## src/rtl/machine_phase_pkg.sv

```systemverilog
// Shared types and parameter checks for the machine-cycle phase generator.
package machine_phase_pkg;

    typedef enum logic [1:0] {
        S_IDLE = 2'd0,
        S_RUN  = 2'd1,
        S_STEP = 2'd2
    } state_e;

    // Legal when there are at least two phases and the index can name every phase.
    function automatic bit params_ok(input int num_phases, input int ph_w);
        return (num_phases >= 2) && ((64'(1) << ph_w) >= 64'(num_phases));
    endfunction

endpackage

```

## src/rtl/machine_phase_gen_phase_divider.sv

```systemverilog
// Per-phase clock divider: holds the sub-phase count and the divide ratio
// latched at machine-cycle start, and exposes next-cycle decode for output registers.
module phase_divider #(
    parameter int DIV_W = 4
) (
    input  logic             i_clk,
    input  logic             i_rst_n,
    input  logic [DIV_W-1:0] i_div,
    input  logic             i_start,
    input  logic             i_en,
    output logic             o_last,
    output logic             o_first_nxt,
    output logic             o_last_nxt
);

    logic [DIV_W-1:0] r_sub;
    logic [DIV_W-1:0] r_div_q;
    logic [DIV_W-1:0] w_sub_nxt;
    logic [DIV_W-1:0] w_div_q_nxt;

    assign o_last = (r_sub == r_div_q);

    always_comb begin
        w_sub_nxt   = r_sub;
        w_div_q_nxt = r_div_q;
        if (i_start) begin
            w_sub_nxt   = '0;
            w_div_q_nxt = i_div;
        end else if (i_en) begin
            w_sub_nxt = o_last ? '0 : r_sub + DIV_W'(1);
        end
    end

    assign o_first_nxt = (w_sub_nxt == '0);
    assign o_last_nxt  = (w_sub_nxt == w_div_q_nxt);

    always_ff @(posedge i_clk) begin
        if (!i_rst_n) begin
            r_sub   <= '0;
            r_div_q <= '0;
        end else begin
            r_sub   <= w_sub_nxt;
            r_div_q <= w_div_q_nxt;
        end
    end

endmodule

```

## src/rtl/machine_phase_gen.sv

```systemverilog
// N-phase machine-cycle enable generator with run/halt/single-step control.
// Optional breakpoint on cycle count enabled by defining MACHINE_PHASE_BREAK_EN.
module machine_phase_gen
    import machine_phase_pkg::*;
#(
    parameter int DIV_W      = 4,
    parameter int NUM_PHASES = 2,
    parameter int PH_W       = 1,
    parameter int CYC_W      = 16
) (
    input  logic                  i_clk,
    input  logic                  i_rst_n,
    input  logic [DIV_W-1:0]      i_div,
    input  logic                  i_run,
    input  logic                  i_step,
    input  logic                  i_halt_req,
`ifdef MACHINE_PHASE_BREAK_EN
    input  logic [CYC_W-1:0]      i_brk_cyc,
    input  logic                  i_brk_arm,
    input  logic                  i_clr_brk,
    output logic                  o_brk_hit,
`endif
    output logic [NUM_PHASES-1:0] o_ph_stb,
    output logic [PH_W-1:0]       o_ph_idx,
    output logic                  o_cyc_done,
    output logic                  o_m_lvl,
    output logic                  o_busy,
    output logic [CYC_W-1:0]      o_cyc_cnt
);

    localparam bit            P_OK    = params_ok(NUM_PHASES, PH_W);
    localparam logic [PH_W-1:0] LAST_PH = PH_W'(NUM_PHASES - 1);
    localparam logic [PH_W-1:0] HALF_PH = PH_W'(NUM_PHASES / 2);

    if (!P_OK) begin : g_bad_params
        $error("machine_phase_gen: NUM_PHASES must be >= 2 and PH_W wide enough");
    end

    state_e           r_state, w_state_nxt;
    logic [PH_W-1:0]  r_ph_idx, w_ph_nxt;
    logic [CYC_W-1:0] r_cyc_cnt;
    logic             r_halt_pend, w_halt_pend_nxt;
    logic             w_start, w_en, w_last, w_first_nxt, w_last_nxt;
    logic             w_cyc_end, w_brk_fire, w_stop;
    logic [NUM_PHASES-1:0] w_stb_nxt;
    logic             w_done_nxt, w_m_lvl_nxt, w_busy_nxt;

    phase_divider #(.DIV_W(DIV_W)) u_div (
        .i_clk       (i_clk),
        .i_rst_n     (i_rst_n),
        .i_div       (i_div),
        .i_start     (w_start),
        .i_en        (w_en),
        .o_last      (w_last),
        .o_first_nxt (w_first_nxt),
        .o_last_nxt  (w_last_nxt)
    );

    assign w_en      = (r_state != S_IDLE);
    assign w_cyc_end = w_en && w_last && (r_ph_idx == LAST_PH);

`ifdef MACHINE_PHASE_BREAK_EN
    logic r_brk_hit;
    // Compare against the count as it will read once this cycle is credited.
    assign w_brk_fire = w_cyc_end && i_brk_arm && ((r_cyc_cnt + CYC_W'(1)) == i_brk_cyc);
    assign o_brk_hit  = r_brk_hit;
    always_ff @(posedge i_clk) begin
        if (!i_rst_n) r_brk_hit <= 1'b0;
        else          r_brk_hit <= (r_brk_hit && !i_clr_brk) || w_brk_fire;
    end
`else
    assign w_brk_fire = 1'b0;
`endif

    assign w_stop = r_halt_pend || i_halt_req || !i_run || w_brk_fire;

    always_ff @(posedge i_clk) begin
        if (!i_rst_n) r_state <= S_IDLE;
        else          r_state <= w_state_nxt;
    end

    always_comb begin
        w_state_nxt = r_state;
        w_start     = 1'b0;
        case (r_state)
            S_IDLE: begin
                if (i_run) begin
                    w_state_nxt = S_RUN;
                    w_start     = 1'b1;
                end else if (i_step) begin
                    w_state_nxt = S_STEP;
                    w_start     = 1'b1;
                end
            end
            S_RUN: begin
                if (w_cyc_end) begin
                    if (w_stop) w_state_nxt = S_IDLE;
                    else        w_start     = 1'b1;
                end
            end
            S_STEP: begin
                if (w_cyc_end) w_state_nxt = S_IDLE;
            end
            default: w_state_nxt = S_IDLE;
        endcase
    end

    always_comb begin
        w_ph_nxt = r_ph_idx;
        if (w_start)               w_ph_nxt = '0;
        else if (w_en && w_last)   w_ph_nxt = (r_ph_idx == LAST_PH) ? '0 : r_ph_idx + PH_W'(1);

        w_halt_pend_nxt = (r_state == S_RUN) && !w_cyc_end && (r_halt_pend || i_halt_req);

        // Outputs are decoded from next-cycle state so the registered copies line up with it.
        w_busy_nxt  = (w_state_nxt != S_IDLE);
        w_stb_nxt   = (w_busy_nxt && w_first_nxt) ? (NUM_PHASES'(1) << w_ph_nxt) : '0;
        w_done_nxt  = w_busy_nxt && w_last_nxt && (w_ph_nxt == LAST_PH);
        w_m_lvl_nxt = w_busy_nxt && (w_ph_nxt < HALF_PH);
    end

    always_ff @(posedge i_clk) begin
        if (!i_rst_n) begin
            r_ph_idx    <= '0;
            r_cyc_cnt   <= '0;
            r_halt_pend <= 1'b0;
            o_ph_stb    <= '0;
            o_cyc_done  <= 1'b0;
            o_m_lvl     <= 1'b0;
            o_busy      <= 1'b0;
        end else begin
            r_ph_idx    <= w_ph_nxt;
            r_halt_pend <= w_halt_pend_nxt;
            if (w_cyc_end) r_cyc_cnt <= r_cyc_cnt + CYC_W'(1);
            o_ph_stb    <= w_stb_nxt;
            o_cyc_done  <= w_done_nxt;
            o_m_lvl     <= w_m_lvl_nxt;
            o_busy      <= w_busy_nxt;
        end
    end

    assign o_ph_idx  = r_ph_idx;
    assign o_cyc_cnt = r_cyc_cnt;

endmodule

```

## config.mk

```make
export PLATFORM = ihp-sg13g2
export DESIGN_NAME = machine_phase_gen
export DESIGN_NICKNAME = d
export VERILOG_FILES = /design/src/rtl/machine_phase_pkg.sv /design/src/rtl/machine_phase_gen_phase_divider.sv /design/src/rtl/machine_phase_gen.sv
export SDC_FILE = /design/constraint.sdc
export NUM_CORES = 1
export LEC_CHECK = 0
export BUFFER_PORTS_ARGS = -buffer_cell sg13g2_buf_4
export CAP_MARGIN = 20
export CORE_MARGIN = 35
export CORE_UTILIZATION = 51
export CTS_CLUSTER_SIZE = 7
export DETAILED_ROUTE_END_ITERATION = 10
export GPL_TIMING_DRIVEN = 0
export PLACE_DENSITY = 0.78
export SYNTH_ARGS = -nofsm -noshare
export SYNTH_HDL_FRONTEND = slang
export SYNTH_SLANG_ARGS = --single-unit
export TNS_END_PERCENT = 50
```

## constraint.sdc

```tcl
create_clock -name i_clk -period 1.3 [get_ports i_clk]
set_input_delay 0.065 -clock i_clk [delete_from_list [all_inputs] [get_ports i_clk]]
set_output_delay 0.065 -clock i_clk [all_outputs]
set_load 0.01 [all_outputs]
```

==> results_dict.tcl, run 1 <==
set metrics [dict create \
    die-area_um2 22200 \
    critPathBufInv 1 \
    grt_overflow 0 \
    cts.sinks 33 \
    setup_viol_count_final 8 \
    root_buffer "buf_4" \
    worst_slew_pin_slew_ns 0.229 \
    r2r-start "u_div.r_sub[3]" \
    area_growth_pct 38.4 \
    synth_flop_cell "dfrbpq_1" \
    clk_latency_ns 0.22 \
    yosysTopAreaCellShare_pct 50.6 \
    nNetsFinal 316 \
    syn_area_um2 3200 \
    hold_viol_final 0 \
    ctsLongestPathBuffers 2 \
    avgSynthCellArea_um2 16.4 \
    hold_ws_ns 0.0172 \
    critPathTopFamily "simple AND/OR/NAND/NOR gates" \
    required_ns 1.37 \
    worstPathArrival_ns 1.45 \
    drive_above_1_share_pct 22.8 \
    cts_inserted_buffers 9 \
    ant_nets 0 \
    maxCapViolCount 0 \
    htree_levels 3 \
    die_w_um 149 \
    ys_seq_area_share_pct 50.6 \
    cp_slowest_cell "and4_2" \
    max_stage_delay_ns 0.22 \
    die_y_um 149 \
    finalCriticalPeriod_ns 1.38 \
    drc 0 \
    gp_congestion 0.498 \
    fin_ws_ns -0.0801 \
    grt_pass1_vias 1617 \
    dp_hpwl_um 4780 \
    design_area_um2 4420 \
    first_iter_violations 117 \
    grt_max_degree 9 \
    vias 1693 \
    initial_core_util_pct 53.7 \
    grt_pass1_wl_um 9760 \
    rows 20 \
    cellLeakagePower_uw 0.123 \
    core_area_um2 5950 \
    metal2Wirelength_um 3430 \
    relSlewSlack_pct 90.9 \
    yosysTopAreaCell "dfrbpq_1" \
    hp-start "i_rst_n" \
    tap_cells 0 \
    violations "negative setup slack" \
    ys_seq_elements 33 \
    fmax_ghz 0.725 \
    synth_cells 195 \
    critPathMaxFanout 5 \
    endpoint_kind "flip-flop" \
    clk_pin_slew_ns 0.04 \
    wl_metal3_um 2950 \
    drv_fanout 0 \
    synth.distinct_cells 30 \
    synthTopCellsByArea "dfrbpq_1, nor2_1, xnor2_1" \
    tritoncts "done" \
    clock-skew-final_ns 0.00749 \
    fin_crit_sh_pct 106 \
    numPortBuffers 30 \
    first_pass_iters 4 \
    fillerInstances 268 \
    maxSlewViolCount 0 \
    ir_drop_uv 10800 \
    multi_input_area_um2 1570 \
    dp_cells 259 \
    finalNonFillerCells 312 \
    vias_per_cell 5.43 \
    metal4WireLength_um 316 \
    antenna_found_initial 0 \
    cp-start-kind "flip-flop" \
    rsz0062_at_grt "yes" \
    p_per_area_nw_per_um2 513 \
    track_usage_pct 3.94 \
    ios 31 \
    antenna_cells 0 \
    placement.cell_area_um2 3880 \
    synth_common_cells "dfrbpq_1, nor2_1, nand2_1" \
    routedWlPerCell_um 21.5 \
    hold_class "input pin to flip-flop" \
    total_power_uw 2270 \
    crit_start "u_div.r_sub[3]" \
    drt-total-wl_um 6720 \
    worstSetupPathType "flip-flop to flip-flop" \
    seq_area_um2 1630 \
    ys.warnings.count 1 \
    status "finished, violations left" \
    cp_cell_sequence "xnor2_1 -> buf_1 -> and4_2 -> nand3b_1 -> o21ai_1 -> nand4_1 -> nor4_2" \
]
-- placed cells by master, fill, tap and decap left out, types with 2 or more instances in the layout --
| master | netlist | final |
|---|---|---|
| nor2_1 | 33 | 29 |
| nand2_1 | 19 | 16 |
| a221oi_1 | 4 | 4 |
| buf_4 | 1 | 40 |
| nor2b_1 | 4 | 4 |
| nor4_2 | 1 | 2 |
| nor3_1 | 6 | 3 |
| a21oi_2 | 0 | 3 |
| nand2_2 | 0 | 3 |
| o21ai_1 | 4 | 4 |
| xnor2_1 | 13 | 13 |
| nand3_1 | 9 | 9 |
| buf_1 | 1 | 38 |
| or2_1 | 2 | 2 |
| inv_1 | 8 | 14 |
| dfrbpq_1 | 33 | 23 |
| dfrbpq_2 | 0 | 10 |
| and2_1 | 12 | 12 |
| tiehi | 1 | 33 |
| nand4_1 | 7 | 7 |
| a22oi_1 | 2 | 2 |
| a21oi_1 | 11 | 8 |
| xor2_1 | 9 | 9 |
| nor2_2 | 0 | 4 |
| nor4_1 | 4 | 3 |
| nor3_2 | 1 | 4 |
-- kinds of logic (layout without fill, tap and decap cells) --
group | Yosys count | in the layout | share of synthesized area (%)
muxes | 1 | 1 | 0.568
xor gates and xnor gates | 22 | 22 | 9.99
other | 1 | 33 | 0.227
buffers and inverters | 11 | 96 | 2.50
AOI/OAI and AO/OA | 23 | 23 | 7.55
DFF | 33 | 33 | 50.6
and+or+nand+nor | 104 | 104 | 28.6
-- report_power, final --
group | total, uW | switching [uW] | internal [uW]
Combinational | 293 | 162 | 131
Clock | 523 | 253 | 270
Sequential | 1450 | 22.8 | 1430
Total | 2270 | 438 | 1830
-- sequential cells by signal, indices dropped and copies added, names as in the netlist --
signal	count
o_busy	1
o_cyc_cnt	16
o_ph_stb	2
u_div.r_div_q	4
o_m_lvl	1
o_ph_idx	1
r_halt_pend	1
u_div.r_sub	4
r_state	2
o_cyc_done	1
-- area by class of cell --
cell class,instances,area share (%)
Inverter,8,1.03
Clock inverter,7,0.861
Timing Repair Buffer,69,16.5
Multi-Input combinational cell,150,35.5
Sequential cell,33,37.0
Buffer,3,0.820
Tie cell,33,5.41
Clock buffer,9,2.95
-- routing by layer --
| layer | part of all wire [%] | GRT usage [%] | vias to the layer above |
|---|---|---|---|
| Metal1 | - | - | 888 |
| Metal2 | 51 | 9.77 | 735 |
| Metal3 | 44 | 6.35 | 68 |
| Metal4 | 4.7 | 0 | 2 |
| Metal5 | 0.25 | 0 | - |
-- per-stage QoR --
stage	setup TNS [ns]	setup WS [ns]	utilization, %
2_1_floorplan	0	0.0379	-
3_3_place_gp	-0.482	-0.144	64.9
3_5_place_dp	-0.545	-0.173	65.2
4_1_cts	0	0.00129	70.5
5_1_grt	-1.63	-0.157	74.3
6_report	-0.295	-0.0801	74.3
-- worst paths after layout --
check                                   endpoint  depth (start not counted)  slack, ns
worst max register to register        o_cyc_done                          7      -0.08
worst min-delay path                    o_ph_idx                          2       0.02
worst max-delay path                  o_cyc_done                          7      -0.08
worst min register to register  u_div.r_div_q[3]                          2       0.32
-- what timing repair did --
item                                   in CTS  in global routing
setup buffers                              13                 24
hold buffers                                0                  1
gates cloned                                0                  0
gates resized for setup                    15                 14
setup endpoints to repair                  12                 22
endpoints found under the hold margin       0                  1
pin swaps                                  10                 28
No activity file was read; power rests on OpenSTA's default activity.
==> run 2: changes to the inputs <==
--- a/config.mk
+++ b/config.mk
@@ -8,11 +8,12 @@
 export BUFFER_PORTS_ARGS = -buffer_cell sg13g2_buf_4
 export CAP_MARGIN = 20
 export CORE_MARGIN = 35
-export CORE_UTILIZATION = 51
+export CORE_UTILIZATION = 56
+export CTS_CLUSTER_DIAMETER = 50
 export CTS_CLUSTER_SIZE = 7
 export DETAILED_ROUTE_END_ITERATION = 10
 export GPL_TIMING_DRIVEN = 0
-export PLACE_DENSITY = 0.78
+export PLACE_DENSITY = 0.81
 export SYNTH_ARGS = -nofsm -noshare
 export SYNTH_HDL_FRONTEND = slang
 export SYNTH_SLANG_ARGS = --single-unit
==> constraint.sdc (replaced) <==
create_clock -name i_clk -period 1.4 [get_ports i_clk]
set_input_delay 0.07 -clock i_clk [delete_from_list [all_inputs] [get_ports i_clk]]
set_output_delay 0.07 -clock i_clk [all_outputs]
set_load 0.01 [all_outputs]
==> run 2 against run 1 <==
Compared with the run above:
- the flow now finishes without violations
- global-route usage is 0.12 points higher
- setup slack better by 0.13 ns
- sequential power shrank 7%
- clock power shrank 5.0%
- via count fell by 4.8%
- flip-flop and latch count unchanged
- cell count decreased by 6.4%
- first-iteration DRC count grew 50%
- maximum frequency rose by 2.2%
- sequential share of layout area up 1.7 points
- non-clock buffer count shrank 20
- utilization rose by 3.8 points
==> results_dict.tcl, run 2 (synthesis results as in run 1) <==
set metrics [dict create \
    grt_overflow 0 \
    fin_ws_ns 0.0492 \
    ir_drop_uv 4280 \
    first_pass_iters 4 \
    relSlewSlack_pct 90.9 \
    nNetsFinal 296 \
    root_buffer "buf_4" \
    rows 19 \
    metal4WireLength_um 280 \
    first_iter_violations 175 \
    maxSlewViolCount 0 \
    worstPathArrival_ns 1.45 \
    max_stage_delay_ns 0.22 \
    fin_crit_sh_pct 96.5 \
    worst_slew_pin_slew_ns 0.228 \
    area_growth_pct 32.4 \
    r2r_setup_slack_ns 0.05 \
    critPathMaxFanout 7 \
    tritoncts "done" \
    core_area_um2 5410 \
    finalCriticalPeriod_ns 1.35 \
    dp_hpwl_um 4840 \
    clk_pin_slew_ns 0.04 \
    vias 1611 \
    routedWlPerCell_um 22.3 \
    design_area_um2 4230 \
    endpoint_kind "flip-flop" \
    ant_nets 0 \
    clock-skew-final_ns 0.00691 \
    metal2Wirelength_um 3250 \
    required_ns 1.50 \
    cp-start-kind "flip-flop" \
    drive_above_1_share_pct 20.5 \
    worstSetupPathType "flip-flop to flip-flop" \
    cts_inserted_buffers 9 \
    cpMostUsedCell "nand4_1" \
    cellLeakagePower_uw 0.0944 \
    gp_congestion 0.516 \
    hold_ws_ns 0.0239 \
    setup_viol_count_final 0 \
    dpl_worst_slack_ns -0.0404 \
    die-area_um2 21200 \
    vias_per_cell 5.52 \
    tap_cells 0 \
    hold_viol_final 0 \
    final_cell_mix "buf_4, tiehi, nor2_1, dfrbpq_1, buf_1" \
    ctsLongestPathBuffers 2 \
    status "complete, no violations" \
    fmax_ghz 0.740 \
    drt-total-wl_um 6510 \
    placement.cell_area_um2 3880 \
    p_per_area_nw_per_um2 491 \
    htree_levels 3 \
    total_power_uw 2080 \
    die_y_um 146 \
    antenna_found_initial 0 \
    die_w_um 146 \
    grt_pass1_vias 1555 \
    ios 31 \
    drc 0 \
    grt_pass1_wl_um 9960 \
    antenna_cells 0 \
    final_util_pct 78.1 \
    cts.sinks 33 \
    rsz0062_at_grt "yes" \
    grt_max_degree 9 \
    final_common_cell "buf_4" \
    largest_reg_flops 16 \
    holdBufCountCts 0 \
    cp_cell_sequence "xnor2_1 -> nand4_1 -> buf_4 -> nor4_2 -> nand4_1 -> xor2_1 -> nor2_1" \
    clk_latency_ns 0.22 \
    track_usage_pct 4.06 \
    maxCapViolCount 0 \
    hold_class "input pin to flip-flop" \
    numPortBuffers 30 \
    drv_fanout 0 \
    wl_metal3_um 2970 \
    initial_core_util_pct 59.0 \
    cp_slowest_cell "dfrbpq_2" \
]
## run 2: changes by cell type in the layout (fill, tap and decap cells not counted), sizes merged
cell	previous run	this run
buf	79	60
dlygate4sd3	1	0
## run 2: layer usage
metal	track usage (%)	up-vias	share of wire, %
Metal1	-	848	-
Metal2	9.69	708	50
Metal3	6.80	55	46
Metal5	0	-	0
Metal4	0	0	4.3
## run 2: worst paths after layout
path,start,endpoint,depth (start not counted)
max,u_div.r_sub[0],o_cyc_cnt[15],7
min,i_div[1],u_div.r_div_q[1],3
max reg2reg,u_div.r_sub[0],o_cyc_cnt[15],7
min reg2reg,r_state[0],r_halt_pend,2
## run 2: power by group
part	internal, uW	switching (uW)
logic	96.6	132
registers	1330	23.4
clock network	251	246
total	1670	401
## run 2: what timing repair did
action / 4_1_cts / 5_1_grt
setup buffers: 1 / 17
gates cloned: 0 / 0
endpoints found under the hold margin: 0 / 0
pin swaps: 7 / 13
endpoints found under the setup margin: 4 / 12
gates resized for setup: 7 / 11
## run 2: final cells by class
class / instances / area [um^2]
clock buffers: 9 / 131
multi-input cells: 150 / 1530
flip-flops and latches: 33 / 1630
clock inverters: 7 / 38.1
plain buffers: 2 / 29.0
repair buffers: 50 / 581
inverters: 8 / 43.5
fillers: 250 / 1180
tie cells: 33 / 240
## run 2: per-stage QoR
step,TNS (ns),instances
finish,0,292
global route,-0.0228,292
CTS,0,276
detailed placement,-0.0945,259
global placement,-0.0319,257
floorplan,0,227
## run 2: worst max-delay path, delay by kind of cell, from the launching register on
family / cells / cell delay [ns]
buf+inv: 1 / 0.13
xor+xnor: 2 / 0.29
simple gates: 4 / 0.58
flops: 1 / 0.22
